$ cat src/rtl/encode_dst_buf_pkg.sv
// Shared definitions for the encoder destination buffer: default parameters,
// data width and the stream-control state encoding.
package encode_dst_buf_pkg;

    localparam int LZF_WIDTH_DEF    = 20;
    localparam int DEPTH_LOG2_DEF   = 4;
    localparam int AFULL_MARGIN_DEF = 4;
    localparam int DATA_W           = 64;

    typedef enum logic [1:0] {
        ST_IDLE  = 2'd0,
        ST_RUN   = 2'd1,
        ST_DRAIN = 2'd2,
        ST_DONE  = 2'd3
    } state_e;

endpackage

$ cat src/rtl/encode_dst_buf_if.sv
// Encoder-to-buffer put bus and buffer-to-sink valid/ready stream, bundled.
// The buffer uses the slave view; the environment uses the master view.
interface encode_dst_buf_if;
    import encode_dst_buf_pkg::*;

    logic [DATA_W-1:0] m_dst;
    logic              m_dst_putn;
    logic              m_endn;
    logic              fo_full;
    logic [DATA_W-1:0] dst_data;
    logic              dst_valid;
    logic              dst_ready;
    logic              dst_last;

    modport master (
        output m_dst, m_dst_putn, m_endn, dst_ready,
        input  fo_full, dst_data, dst_valid, dst_last
    );

    modport slave (
        input  m_dst, m_dst_putn, m_endn, dst_ready,
        output fo_full, dst_data, dst_valid, dst_last
    );

endinterface

$ cat src/rtl/encode_dst_fifo.sv
// 64-bit synchronous FIFO with occupancy count; head word is read combinationally
// from storage so it only moves on a pop.
module encode_dst_fifo
    import encode_dst_buf_pkg::*;
#(
    parameter int DEPTH_LOG2 = DEPTH_LOG2_DEF
) (
    input  logic                  clk,
    input  logic                  rst,
    input  logic                  push,
    input  logic                  pop,
    input  logic [DATA_W-1:0]     din,
    output logic [DATA_W-1:0]     dout,
    output logic [DEPTH_LOG2:0]   count
);

    localparam int                   DEPTH     = 1 << DEPTH_LOG2;
    localparam logic [DEPTH_LOG2-1:0] PTR_ONE_C = DEPTH_LOG2'(1);
    localparam logic [DEPTH_LOG2:0]   CNT_ONE_C = (DEPTH_LOG2+1)'(1);
    localparam logic [DEPTH_LOG2:0]   FULL_C    = (DEPTH_LOG2+1)'(DEPTH);

    logic [DATA_W-1:0]     mem_r [DEPTH];
    logic [DEPTH_LOG2-1:0] wr_ptr_r;
    logic [DEPTH_LOG2-1:0] rd_ptr_r;
    logic [DEPTH_LOG2:0]   count_r;
    logic                  push_ok_s;
    logic                  pop_ok_s;

    assign push_ok_s = push & (count_r != FULL_C);
    assign pop_ok_s  = pop & (count_r != '0);

    // Storage write; contents need no reset since count gates visibility.
    always_ff @(posedge clk) begin
        if (push_ok_s) begin
            mem_r[wr_ptr_r] <= din;
        end
    end

    // Pointers wrap naturally at the power-of-two depth; count tracks occupancy.
    always_ff @(posedge clk) begin
        if (rst) begin
            wr_ptr_r <= '0;
            rd_ptr_r <= '0;
            count_r  <= '0;
        end else begin
            if (push_ok_s) begin
                wr_ptr_r <= wr_ptr_r + PTR_ONE_C;
            end
            if (pop_ok_s) begin
                rd_ptr_r <= rd_ptr_r + PTR_ONE_C;
            end
            case ({push_ok_s, pop_ok_s})
                2'b10:   count_r <= count_r + CNT_ONE_C;
                2'b01:   count_r <= count_r - CNT_ONE_C;
                default: count_r <= count_r;
            endcase
        end
    end

    assign dout  = mem_r[rd_ptr_r];
    assign count = count_r;

endmodule

$ cat src/rtl/encode_dst_buf.sv
// Destination buffer between the compressor and its sink: holds back the newest
// word until end-of-stream so the final word can be tagged with dst_last.
module encode_dst_buf
    import encode_dst_buf_pkg::*;
#(
    parameter int LZF_WIDTH    = LZF_WIDTH_DEF,
    parameter int DEPTH_LOG2   = DEPTH_LOG2_DEF,
    parameter int AFULL_MARGIN = AFULL_MARGIN_DEF
) (
    input  logic                 clk,
    input  logic                 rst,
    input  logic                 ce,
    encode_dst_buf_if.slave      bus,
    output logic [LZF_WIDTH-1:0] dst_cnt,
    output logic                 done,
    output logic                 ovf
);

    localparam logic [DEPTH_LOG2:0]  DEPTH_C   = (DEPTH_LOG2+1)'(1 << DEPTH_LOG2);
    localparam logic [DEPTH_LOG2:0]  MARGIN_C  = (DEPTH_LOG2+1)'(AFULL_MARGIN);
    localparam logic [DEPTH_LOG2:0]  ONE_C     = (DEPTH_LOG2+1)'(1);
    localparam logic [DEPTH_LOG2:0]  TWO_C     = (DEPTH_LOG2+1)'(2);
    localparam logic [LZF_WIDTH-1:0] CNT_ONE_C = LZF_WIDTH'(1);

    state_e               state_r;
    state_e               state_nxt_s;
    logic [DEPTH_LOG2:0]  count_s;
    logic [DEPTH_LOG2:0]  count_nxt_s;
    logic                 put_s;
    logic                 end_s;
    logic                 accept_s;
    logic                 push_s;
    logic                 pop_s;
    logic                 drop_s;
    logic                 valid_nxt_s;
    logic                 last_nxt_s;
    logic                 dst_valid_r;
    logic                 dst_last_r;
    logic                 fo_full_r;
    logic                 done_r;
    logic                 ovf_r;
    logic [LZF_WIDTH-1:0] dst_cnt_r;

    assign put_s    = ce & ~bus.m_dst_putn;
    assign end_s    = ce & ~bus.m_endn;
    assign accept_s = (state_r == ST_IDLE) || (state_r == ST_RUN);
    assign push_s   = put_s & accept_s & (count_s != DEPTH_C);
    assign drop_s   = put_s & ~push_s;
    assign pop_s    = ce & dst_valid_r & bus.dst_ready;

    encode_dst_fifo #(
        .DEPTH_LOG2 (DEPTH_LOG2)
    ) u_fifo (
        .clk   (clk),
        .rst   (rst),
        .push  (push_s),
        .pop   (pop_s),
        .din   (bus.m_dst),
        .dout  (bus.dst_data),
        .count (count_s)
    );

    // Occupancy after this cycle, mirrored from the FIFO to precompute outputs.
    always_comb begin
        count_nxt_s = count_s;
        case ({push_s, pop_s})
            2'b10:   count_nxt_s = count_s + ONE_C;
            2'b01:   count_nxt_s = count_s - ONE_C;
            default: count_nxt_s = count_s;
        endcase
    end

    // Stream-control next state; a put coinciding with end goes straight to drain.
    always_comb begin
        state_nxt_s = state_r;
        case (state_r)
            ST_IDLE: begin
                if (put_s && end_s) begin
                    state_nxt_s = ST_DRAIN;
                end else if (put_s) begin
                    state_nxt_s = ST_RUN;
                end else if (end_s) begin
                    state_nxt_s = ST_DONE;
                end else begin
                    state_nxt_s = ST_IDLE;
                end
            end
            ST_RUN: begin
                if (end_s) begin
                    state_nxt_s = ST_DRAIN;
                end else begin
                    state_nxt_s = ST_RUN;
                end
            end
            ST_DRAIN: begin
                if (count_nxt_s == '0) begin
                    state_nxt_s = ST_DONE;
                end else begin
                    state_nxt_s = ST_DRAIN;
                end
            end
            ST_DONE:  state_nxt_s = ST_IDLE;
            default:  state_nxt_s = ST_IDLE;
        endcase
    end

    // While running the newest word stays hidden; once draining everything shows.
    always_comb begin
        valid_nxt_s = 1'b0;
        last_nxt_s  = 1'b0;
        case (state_nxt_s)
            ST_RUN: begin
                valid_nxt_s = (count_nxt_s >= TWO_C);
            end
            ST_DRAIN: begin
                valid_nxt_s = (count_nxt_s >= ONE_C);
                last_nxt_s  = (count_nxt_s == ONE_C);
            end
            default: begin
                valid_nxt_s = 1'b0;
                last_nxt_s  = 1'b0;
            end
        endcase
    end

    // Control and output registers; ce low freezes everything except reset.
    always_ff @(posedge clk) begin
        if (rst) begin
            state_r     <= ST_IDLE;
            dst_valid_r <= 1'b0;
            dst_last_r  <= 1'b0;
            fo_full_r   <= 1'b0;
            done_r      <= 1'b0;
            ovf_r       <= 1'b0;
            dst_cnt_r   <= '0;
        end else if (ce) begin
            state_r     <= state_nxt_s;
            dst_valid_r <= valid_nxt_s;
            dst_last_r  <= last_nxt_s;
            fo_full_r   <= ((DEPTH_C - count_s) <= MARGIN_C);
            done_r      <= (state_nxt_s == ST_DONE);
            ovf_r       <= ovf_r | drop_s;
            if (state_r == ST_DONE) begin
                dst_cnt_r <= '0;
            end else if (pop_s) begin
                dst_cnt_r <= dst_cnt_r + CNT_ONE_C;
            end
        end
    end

    assign bus.dst_valid = dst_valid_r;
    assign bus.dst_last  = dst_last_r;
    assign bus.fo_full   = fo_full_r;
    assign dst_cnt       = dst_cnt_r;
    assign done          = done_r;
    assign ovf           = ovf_r;

endmodule

$ cat src/flat_wrapper.sv
// flat-port wrapper written by rule: the top's interface ports become plain ports
module encode_dst_buf_flat import encode_dst_buf_pkg::*;
#(
    parameter int LZF_WIDTH    = LZF_WIDTH_DEF,
    parameter int DEPTH_LOG2   = DEPTH_LOG2_DEF,
    parameter int AFULL_MARGIN = AFULL_MARGIN_DEF
)
  (clk, rst, ce, dst_cnt, done, ovf, bus_m_dst, bus_m_dst_putn, bus_m_endn, bus_dst_ready, bus_fo_full, bus_dst_data, bus_dst_valid, bus_dst_last);
  encode_dst_buf_if bus_i ();
  input  logic clk;
  input  logic rst;
  input  logic ce;
  output logic [LZF_WIDTH-1:0] dst_cnt;
  output logic done;
  output logic ovf;
  input wire logic [$bits(bus_i.m_dst)-1:0] bus_m_dst;
  input wire logic [$bits(bus_i.m_dst_putn)-1:0] bus_m_dst_putn;
  input wire logic [$bits(bus_i.m_endn)-1:0] bus_m_endn;
  input wire logic [$bits(bus_i.dst_ready)-1:0] bus_dst_ready;
  output wire logic [$bits(bus_i.fo_full)-1:0] bus_fo_full;
  output wire logic [$bits(bus_i.dst_data)-1:0] bus_dst_data;
  output wire logic [$bits(bus_i.dst_valid)-1:0] bus_dst_valid;
  output wire logic [$bits(bus_i.dst_last)-1:0] bus_dst_last;
  assign bus_i.m_dst = bus_m_dst;
  assign bus_i.m_dst_putn = bus_m_dst_putn;
  assign bus_i.m_endn = bus_m_endn;
  assign bus_i.dst_ready = bus_dst_ready;
  assign bus_fo_full = bus_i.fo_full;
  assign bus_dst_data = bus_i.dst_data;
  assign bus_dst_valid = bus_i.dst_valid;
  assign bus_dst_last = bus_i.dst_last;
  encode_dst_buf #(.LZF_WIDTH(LZF_WIDTH), .DEPTH_LOG2(DEPTH_LOG2), .AFULL_MARGIN(AFULL_MARGIN)) u_core (.clk(clk), .rst(rst), .ce(ce), .bus(bus_i), .dst_cnt(dst_cnt), .done(done), .ovf(ovf));
endmodule
$ cat config.mk
export PLATFORM = ihp-sg13g2
export DESIGN_NAME = encode_dst_buf_flat
export DESIGN_NICKNAME = d
export VERILOG_FILES = /design/src/rtl/encode_dst_buf_pkg.sv /design/src/rtl/encode_dst_buf_if.sv /design/src/rtl/encode_dst_fifo.sv /design/src/rtl/encode_dst_buf.sv /design/src/flat_wrapper.sv
export SDC_FILE = /design/constraint.sdc
export NUM_CORES = 1
export LEC_CHECK = 0
export CAP_MARGIN = 20
export CORE_UTILIZATION = 40
export DETAILED_ROUTE_END_ITERATION = 8
export DONT_BUFFER_PORTS = 1
export GPL_TIMING_DRIVEN = 0
export PLACE_DENSITY = 0.62
export SLEW_MARGIN = 20
export SYNTH_ARGS = -nofsm -noshare
export SYNTH_HDL_FRONTEND = slang
export SYNTH_SLANG_ARGS = --single-unit
$ cat constraint.sdc
create_clock -name clk -period 2 [get_ports clk]
set_input_delay 0.1 -clock clk [delete_from_list [all_inputs] [get_ports clk]]
set_output_delay 0.1 -clock clk [all_outputs]
set_load 0.03 [all_outputs]
==> metrics, run 1 <==
status=finished with violations; violated checks=max-fanout violations; # Taps=0; antenna violations before repair=2; Final Hold Viols=0; Worst Hold Slack=0.1240 ns; CTS tree=built; crit path DAT=2.19 ns; DRC errors left=0; vias in the first global route=30.80k; cell count after placement=4336; Placer Congestion=0.4786; post-synthesis sequential element count=1068; Syn Inst Count=3017; hold worst-path end=u_core.u_fifo.count[3]; Most used DFF post-synth=dfrbpq_1; TritonCTS Buffers=183; Fmax=0.5282 GHz; CP startpoint kind=register; Least-Margin Pin Slew=0.4282 ns; worst reg2reg startpoint=u_core.u_fifo.count[0]; TritonCTS Sinks=1068; initial core utilization=40.31%; pins over their fanout limit=1; row count=125; Post-Syn Area per Cell=30.00 sq um; crit path time final=1.893 ns; Core Area=224500 sq um; GRT Residual Overflow=0; part of the power in registers=56.8%; Cell variety after synth=38; fin cells=4601; first-pass GRT wire length=269.4 mm; share of layout cells above drive strength 1=12.32%; Ys Warns=1; HPWL Detailed=141.3 mm; vias per cell=6.029; post-synthesis sequential area ratio=57.80%; Hold Startpoint=bus_dst_ready; Setup crit start=u_core.u_fifo.count[0]; initial DRC count=1162; top post-synthesis cells by count=dfrbpq_1, mux2_1, mux4_1; Total GRT Usage=9.377%; die width=510.7 microns; most frequent cell after synthesis=dfrbpq_1; slew margin rel.=82.92%; Die Y=510.7 microns; I/O pin total=159; CP max FO=8; area grow syn2layout=23.33%; switching share of power=15.84%; Pint=45.42 mW; Nets=4666; Finish-stage setup viols=0; H-tree depth=5; Vias=27.74k; Logic pwr share=5.0%; die area=260800 sq um; largest net degree at the start of global routing=17; ANT cells=0; worst reg2reg path endpoint=u_core.done; Reg2Reg Depth=12; NetSw=8.554 mW; worst skew pair latency=0.42 ns; Post-DRT Antenna Nets=0; First-pass DRT Iterations=4; Root Buffer=buf_16; Critical Path End Type=register; Leakage Power=7952 nW; CTS max path bufs=4; fin. max-slew vios=0; area leader, netlist=dfrbpq_1; Clk pwr share=38.2%; part of the cycle the worst path needs=94.66%; skew final=0.01499 ns; I/O Buffers=0; kind of critical path=reg -> reg; pwr dens=483.6 nW/um^2; Layout fillers=11.65k; multi-input logic area=33050 sq um; main area contributors after synthesis=dfrbpq_1, mux2_1, mux4_1; Hold Crit Depth=6; Cell Area, Synth=90510 sq um; max cap viols=0; flop2flop setup slack=0.11 ns; maximum VDD drop=16.44 mV; Seq. cell area=52320 sq um; worst path required time=2.30 ns; Clock transition at path regs=0.02 ns; hold crit path type=in -> reg; final wirelength=190.9 mm; Avg WL per Cell=41.50 microns; post-synth top area share=57.80%
what timing repair did:
item	4_1_cts	5_1_grt
setup buffers	0	6
pin swaps	1	4
hold buffers	71	0
endpoints found under the hold margin	493	0
gates resized for setup	363	60
endpoints found under the setup margin	763	577
registers in the layout, summed over array words and instances, names as in the netlist, named ones only:
register	count
u_core.bus.dst_last	1
u_core.u_fifo.wr_ptr_r	4
u_core.u_fifo.rd_ptr_r	4
u_core.ovf	1
u_core.dst_cnt	20
u_core.done	1
u_core.u_fifo.mem_r	1024
u_core.bus.dst_valid	1
u_core.state_r	2
u_core.bus.fo_full	1
u_core.u_fifo.count	5
cells in the final DEF (no fill, tap or decap), drive strengths merged, types with 8 or more instances in the layout:
| master | n |
|---|---|
| a21oi | 17 |
| and2 | 9 |
| buf | 813 |
| dfrbpq | 1068 |
| dlygate4sd3 | 71 |
| inv | 8 |
| mux2 | 1024 |
| mux4 | 320 |
| nand2 | 23 |
| nand2b | 9 |
| nand3 | 13 |
| nand4 | 9 |
| nor2 | 53 |
| nor3 | 14 |
| o21ai | 26 |
| tiehi | 1068 |
| xnor2 | 8 |
| xor2 | 17 |
through the flow:
step,cell area [sq um],setup TNS [ns],total power [mW],utilization [%],setup WS (ns)
6_report,111600,0,53.99,49.72,0.1068
5_1_grt,111600,-0.007625,55.17,49.72,-0.004945
4_1_cts,111300,0,54.09,49.55,0.001228
3_5_place_dp,100100,-297.86,33.48,44.58,-0.7925
3_3_place_gp,98260,-5.297,33.38,43.76,-0.2049
2_1_floorplan,98260,0,32.82,-,0.5055
logic make-up (layout without fill, tap and decap cells):
group,Yosys count,after routing,share of synthesized area [%]
AOI/OAI and AO/OA,53,53,0.5650
xor gates and xnor gates,25,25,0.4009
other,1,1068,0.008018
DFF,1068,1068,57.80
and+or+nand+nor,151,151,1.542
muxes,1344,1344,34.00
buffers and inverters,375,892,5.683
power groups by stage:
stage / clock, mW / sequential (mW) / combinational (mW)
finish: 20.6 / 30.7 / 2.69
floorplan: 0 / 30.8 / 2.05
detailed placement: 0 / 30.9 / 2.58
global placement: 0 / 30.9 / 2.50
global route: 21.5 / 30.7 / 2.93
CTS: 20.7 / 30.7 / 2.71
area by class of cell:
type / count / area share [%]
repair buffers: 329 / 4.028
clock inverters: 1 / 0.009752
tie cells: 1068 / 6.943
plain buffers: 366 / 4.830
flip-flops and latches: 1068 / 46.87
inverters: 7 / 0.03576
multi-input cells: 1573 / 29.60
clock buffers: 189 / 7.680
worst max-delay path: stages, from the launching register on:
cell           delay, ns
dfrbpq_1            0.19
buf_2               0.09
buf_1               0.17
and2_1              0.13
buf_1               0.09
and3_2              0.15
buf_1               0.09
nand2_1             0.06
a221oi_1            0.13
buf_1               0.13
a21oi_1             0.09
a21oi_1             0.08
dlygate4sd3_1       0.37
how the worst max path moves through the flow:
stage | to | slack, ns | depth (start not counted)
6_report | u_core.done | 0.11 | 12
5_1_grt | u_core.u_fifo.mem_r[2][43] | -0.005 | 14
4_1_cts | u_core.u_fifo.mem_r[6][29] | 0.001 | 14
3_3_place_gp | bus_dst_data[11] | -0.20 | 5
2_1_floorplan | u_core.u_fifo.mem_r[1][0] | 0.51 | 13
3_5_place_dp | u_core.u_fifo.mem_r[1][8] | -0.79 | 15
routing by layer:
metal	routed length [microns]	GRT usage [%]
Metal2	99260	21.57
Metal3	89840	16.27
Metal4	1820	0.05700
Metal5	21	0
Note: power is estimated with default switching activity, not from simulation.
==> run 2, diff against run 1 <==
Settings changed: CORE_UTILIZATION 40 to 55, CTS_CLUSTER_DIAMETER from default to 150, GPL_TIMING_DRIVEN 0 to default, PLACE_DENSITY 0.62 to 0.8.
==> run 2 against run 1 <==
The run still ends with max-fanout violations unresolved. Largest cell class unchanged. Routed wire length fell by 15%. Clock power barely moved. Global-route usage rose by 0.90 points. Critical path depth fell by 2. Maximum frequency fell by 2.6%. Flip-flop and latch count did not move. Worst setup slack got worse by 0.051 ns. Combinational power rose by 8.6%.
==> metrics, run 2 (synthesized netlist as in run 1, its figures left out) <==
Clk pwr share=37.8% (-0.4 points); die width=440.7 microns (-14%); GR Util Metal4=0.1670% (+0.11 points); Final Hold Viols=0 (unchanged); Layout fillers=6529 (-44%); multi-input logic area=33040 sq um (about the same); Pint=45.65 mW (+0.50%); vias in the first global route=29.76k (-3.4%); part of the cycle the worst path needs=97.23% (+2.6 points); First-pass DRT Iterations=4 (unchanged); kind of critical path=in -> reg; Die Y=440.7 microns (-14%); Fmax=0.5142 GHz (-2.6%); ANT cells=0 (unchanged); most flop-heavy register=u_core.u_fifo.mem_r; status=finished with violations; TritonCTS Buffers=183 (unchanged); switching share of power=15.55% (-0.30 points); Placed Area=97330 sq um (-2.8%); fin util=66.73% (+17 points); max cap viols=0 (unchanged); HPWL Detailed=110.6 mm (-22%); Clock transition at path regs=0.02 ns (about the same); # Taps=0 (unchanged); row count=106 (-15%); CTS max path bufs=4 (unchanged); Seq. cell area=52320 sq um (about the same); GRT Residual Overflow=0 (unchanged); DRC errors left=0 (unchanged); pwr dens=499.1 nW/um^2 (+3.2%); fin. max-slew vios=0 (unchanged); NetSw=8.405 mW (-1.7%); CP max FO=8 (unchanged); CP startpoint kind=input port; Nets=4587 (-1.7%); H-tree depth=5 (unchanged); skew final=0.01156 ns (-0.003424 ns); worst skew pair latency=0.41 ns (about the same); Critical Path End Type=register; hold crit path type=in -> reg; Placer Congestion=0.4939 (+3.2%); Metal3 usage=17.01% (+0.74 points); I/O pin total=159 (unchanged); worst path required time=2.29 ns (about the same); cell area after layout=108300 sq um (-3.0%); initial DRC count=1207 (+3.9%); final wirelength=161.6 mm (-15%); Root Buffer=buf_16; share of layout cells above drive strength 1=10.59% (-1.7 points); part of the power in registers=56.8% (about the same); vias per cell=6.105 (+1.3%); global route hottest layer=Metal2; TritonCTS Sinks=1068 (unchanged); antenna violations before repair=1 (-1); Least-Margin Pin Slew=0.4054 ns (-0.02284 ns); highest-count cells in the layout ignoring fill and taps=tiehi, dfrbpq_1, mux2_1; pins over their fanout limit=1 (unchanged); CTS tree=built; slew margin rel.=83.83% (+0.91 points); area grow syn2layout=19.67%; Total GRT Usage=10.28% (+0.90 points); Core Area=162300 sq um (-28%); violated checks=max-fanout violations; crit path time final=1.945 ns (+0.05145 ns); largest net degree at the start of global routing=28 (+11); number of flip-flops in the largest register=1024 (unchanged); Finish-stage setup viols=0 (unchanged); maximum VDD drop=10.88 mV (-34%); Avg WL per Cell=35.73 microns (-14%); Logic pwr share=5.4% (+0.4 points); GR Util Metal2=24.62% (+3.1 points); die area=194200 sq um (-26%); Post-DRT Antenna Nets=0 (unchanged); leading cell type in the layout, fill and taps excluded=tiehi; Leakage Power=4256 nW (-46%); Vias=27.61k (-0.46%); I/O Buffers=0 (unchanged); first-pass GRT wire length=234.7 mm (-13%); initial core utilization=55.76% (+15 points); crit path DAT=2.23 ns (+0.04 ns)
## run 2: cell types whose count changed in the layout (fill, tap and decap cells not counted), sizes merged
cell,previous run,this run
buf,813,736
dlygate4sd3,71,70
## run 2: critical path, stage by stage
cell	delay, ns
dlygate4sd3_1	0.38
buf_1	0.15
nor2b_2	0.17
nand2_2	0.16
nor3_2	0.23
nor2b_2	0.22
nand3_1	0.20
buf_4	0.18
buf_1	0.24
mux2_1	0.20
## run 2: layout make-up
class,instances,area share [%]
clock buffer,190,7.936
inverter,7,0.03685
multi-input combinational,1573,30.50
tie,1068,7.156
sequential,1068,48.30
clock inverter,1,0.005025
timing repair buffer,616,6.059
## run 2: worst paths after layout
check	startpoint	endpoint	slack, ns	cells after the start
min	bus_m_dst_putn	u_core.u_fifo.count[0]	0.09	5
min reg2reg	u_core.u_fifo.mem_r[12][56]	u_core.u_fifo.mem_r[12][56]	0.31	1
max	ce	u_core.u_fifo.mem_r[6][27]	0.06	10
max reg2reg	u_core.u_fifo.count[1]	u_core.u_fifo.mem_r[6][27]	0.11	8
## run 2: power by group through the flow
stage,Sequential (mW),Clock (mW),Combinational [mW]
final,30.7,20.4,2.92
after global routing,30.8,21.2,3.16
after CTS,30.7,20.5,2.83
after detailed placement,30.9,0,2.52
after global placement,30.9,0,2.50
after floorplan,30.8,0,2.05
## run 2: timing repair
item | in CTS | in global routing
setup buffers | 0 | 1
hold endpoints to repair | 1064 | 0
setup endpoints to repair | 16 | 57
gates resized for setup | 14 | 33
cloned | 0 | 0
pin swaps | 0 | 1
hold buffers | 70 | 0
## run 2: per-layer routing
layer | vias up | wire length (microns)
Metal5 | - | 17
Metal4 | 2 | 2154
Metal3 | 291 | 72680
Metal2 | 13020 | 86760
Metal1 | 14300 | -
## run 2: through the flow
step	worst slack, ns	hold slack, ns	power (mW)	TNS [ns]	cells
floorplan	0.5055	0.2545	32.82	0	4084
global placement	0.1585	0.1646	33.42	0	4115
detailed placement	0.1010	0.1731	33.47	0	4115
CTS	0.004378	0.0006789	54.02	0	4376
global route	-0.002582	0.03636	55.19	-0.002582	4523
finish	0.05540	0.09024	54.06	0	4523
==> run 3, diff against run 2 <==
Settings changed: ABC_AREA from default to 1, CTS_CLUSTER_DIAMETER 150 to 40.
Clock period 2 ns to 2.22 ns, I/O delays scaled along.
==> run 3 against run 2 <==
The run still ends with max-fanout violations unresolved. First-iteration DRC count increased to 3.1 times the previous value. Highest routed layer unchanged. Clock power grew 29%. Sequential share of layout area fell by 4.0 points. Via count up 69%. Critical endpoint is now bus_dst_data[12]. Die area up 2.7%. Worst setup slack improved by 0.069 ns. Utilization up 3.7 points.
==> metrics, run 3 <==
Vias=46.67k (+69%); final worst setup slack=0.1244 ns (+0.06895 ns); CTS max path bufs=4 (unchanged); Post-Syn Area per Cell=15.62 sq um (-48%); worst skew pair latency=0.42 ns (about the same); Root Buffer=buf_16; initial core utilization=55.54% (-0.22 points); NetSw=9.478 mW (+13%); Core Area=167700 sq um (+3.3%); main area contributors after synthesis=dfrbpq_1, o21ai_1, nand2_1; Most used DFF post-synth=dfrbpq_1; HPWL Detailed=147.2 mm (+33%); fin util=70.40% (+3.7 points); Nets=7758 (+69%); Metal3 WL post-DR=87.11 mm (+20%); post-synthesis sequential element count=1068 (unchanged); post-synthesis xor/xnor area fraction=0.06232% (-0.34 points); Least-Margin Pin Slew=0.4249 ns (+0.01953 ns); Finish-stage setup viols=0 (unchanged); Metal4 wire len=13.66 mm (+530%); First-pass DRT Iterations=6 (+2); slew margin rel.=83.06% (-0.78 points); simple-gate share of the synthesized area=16.94% (+15 points); cell count after placement=7368 (+79%); worst path required time=2.11 ns (-0.18 ns); final wirelength=206.1 mm (+28%); area grow syn2layout=26.75%; Die Y=446.6 microns (+1.3%); kind of critical path=reg -> out; vias in the first global route=44.92k (+51%); Worst path max stage delay=0.26 ns (-0.12 ns); H-tree depth=5 (unchanged); area leader, netlist=dfrbpq_1; part of the cycle the worst path needs=94.40%; Hold Startpoint=ce; CP cell instances=buf_1, buf_2, buf_1, buf_2, a21oi_1, o21ai_1, nand3_1, a22oi_1, buf_8; share of layout cells above drive strength 1=8.415% (-2.2 points); row count=108 (+1.9%); ANT cells=0 (unchanged); Pint=46.70 mW (+2.3%); fin. max-slew vios=0 (unchanged); highest-count cells in the layout ignoring fill and taps=o21ai_1, nand2_1, tiehi; hold crit path type=in -> reg; post-synthesis compound-gate area fraction=18.42% (+18 points); switching share of power=16.87% (+1.3 points); Final Hold Viols=0 (unchanged); I/O Buffers=0 (unchanged); Cell variety after synth=30 (-21%); largest family of logic cells by synthesized area=compound AO/OA/AOI/OAI gates; Fmax=0.4772 GHz; Worst Hold Slack=0.1672 ns (+0.07698 ns); # Taps=0 (unchanged); TritonCTS Buffers=246 (+34%); antenna violations before repair=0 (-1); post-synthesis sequential area ratio=56.16% (-1.6 points); multi-input logic area=33010 sq um (-0.11%); CP startpoint kind=register; post-synth top area share=56.16% (-1.6 points); TritonCTS Sinks=1068 (unchanged); GRT Residual Overflow=0 (unchanged); Reg2Reg Depth=13 (+5); Logic pwr share=4.3% (-1.1 points); Hold Crit Depth=6 (+1); vias per cell=5.950 (-2.5%); Syn Inst Count=5966 (+98%); Clock transition at path regs=0.02 ns (about the same); Placed Area=103100 sq um (+5.9%); mux contribution to synthesized area=0% (-34 points); Metal2 WL=105.1 mm (+21%); violated checks=max-fanout violations; Post-DRT Antenna Nets=0 (unchanged); CP max FO=8 (unchanged); flop2flop setup slack=0.26 ns (+0.15 ns); worst reg2reg path endpoint=u_core.u_fifo.mem_r[3][22]; top post-synthesis cells by count=o21ai_1, nand2_1, dfrbpq_1; pins over their fanout limit=1 (unchanged); RSZ-0062 raised after global routing=yes; Total GRT Usage=12.99% (+2.7 points); max cap viols=0 (unchanged); part of the power in registers=48.7% (-8.1 points); leading cell type in the layout, fill and taps excluded=o21ai_1; I/O pin total=159 (unchanged); Critical Path End Type=output pin; Placer Congestion=0.4923 (-0.32%); critical path's slowest cell=dfrbpq_2; DRC errors left=0 (unchanged); CTS tree=built; DP Worst Slack=0.2906 ns (+0.1895 ns); Cell Area, Synth=93170 sq um (+2.9%); pwr dens=475.7 nW/um^2 (-4.7%); worst reg2reg startpoint=u_core.u_fifo.count[0]; Leakage Power=4001 nW (-6.0%); initial DRC count=3705 (+210%); most flop-heavy register=u_core.u_fifo.mem_r; crit path time final=2.096 ns; Setup TNS=0 ns (unchanged); Pwr Total=56.18 mW (+3.9%); Layout fillers=7304 (+12%); first-pass GRT wire length=317.2 mm (+35%); number of flip-flops in the largest register=1024 (unchanged); crit path DAT=1.98 ns (-0.25 ns); Clk pwr share=46.9% (+9.1 points); status=finished with violations; Post CTS Setup Buffer Count=0 (unchanged); die width=446.6 microns (+1.3%); skew final=0.01200 ns (+0.0004335 ns); hold worst-path end=u_core.u_fifo.count[1]; fin cells=7843 (+73%); Seq. cell area=52330 sq um (about the same); maximum VDD drop=25.02 mV (+130%); largest net degree at the start of global routing=24 (-14%); Ys Warns=1 (unchanged); die area=199400 sq um (+2.7%); cell area after layout=118100 sq um (+9.0%); most frequent cell after synthesis=o21ai_1; Avg WL per Cell=26.27 microns (-26%)
run 3: worst max-delay path by stage:
stage | slack [ns] | end | from
global route | -0.04 | bus_dst_data[58] | register
detailed placement | 0.29 | u_core.u_fifo.mem_r[6][46] | u_core.u_fifo.count[0]
global placement | 0.35 | bus_dst_data[51] | register
floorplan | 0.85 | u_core.dst_cnt[13] | u_core.dst_cnt[0]
CTS | 0.003 | bus_dst_data[59] | register
finish | 0.12 | bus_dst_data[12] | register
run 3: power groups by stage:
stage	Clock, mW	Sequential [mW]	Combinational (mW)
after floorplan	0	27.5	1.49
final	26.4	27.4	2.44
after global routing	27.2	27.4	2.71
after detailed placement	0	27.6	2.25
after global placement	0	27.5	2.20
after CTS	26.4	27.4	2.39
run 3: repair_timing:
| action | in CTS | in global routing |
|---|---|---|
| gates resized for setup | 24 | 79 |
| endpoints found under the setup margin | 58 | 61 |
| hold buffers | 68 | 0 |
| pin swaps | 0 | 4 |
| endpoints found under the hold margin | 514 | 0 |
run 3: layer usage:
metal	part of all wire (%)	up-vias	GRT usage (%)
Metal1	-	23090	-
Metal2	51	21580	32.69
Metal3	42	1986	19.78
Metal4	6.6	19	0.7605
Metal5	0.070	-	0
run 3: cell families after synthesis:
group / Yosys count
and+or+nand+nor: 2007
other: 1
AOI/OAI and AO/OA: 1884
buffers and inverters: 1002
DFF: 1068
xor gates and xnor gates: 4
run 3: critical path: cells and delay by family (launching register included):
kind	cells	cell delay, ns
compound gates	3	0.37
flops	1	0.26
simple gates	1	0.15
buf+inv	5	0.80
run 3: cell type report:
cell class,count,area share (%)
repair buffers,956,7.510
flip-flops and latches,1068,44.31
clock inverters,105,0.6637
tie cells,1068,6.564
clock buffers,298,10.89
multi-input cells,3895,27.95
inverters,453,2.111
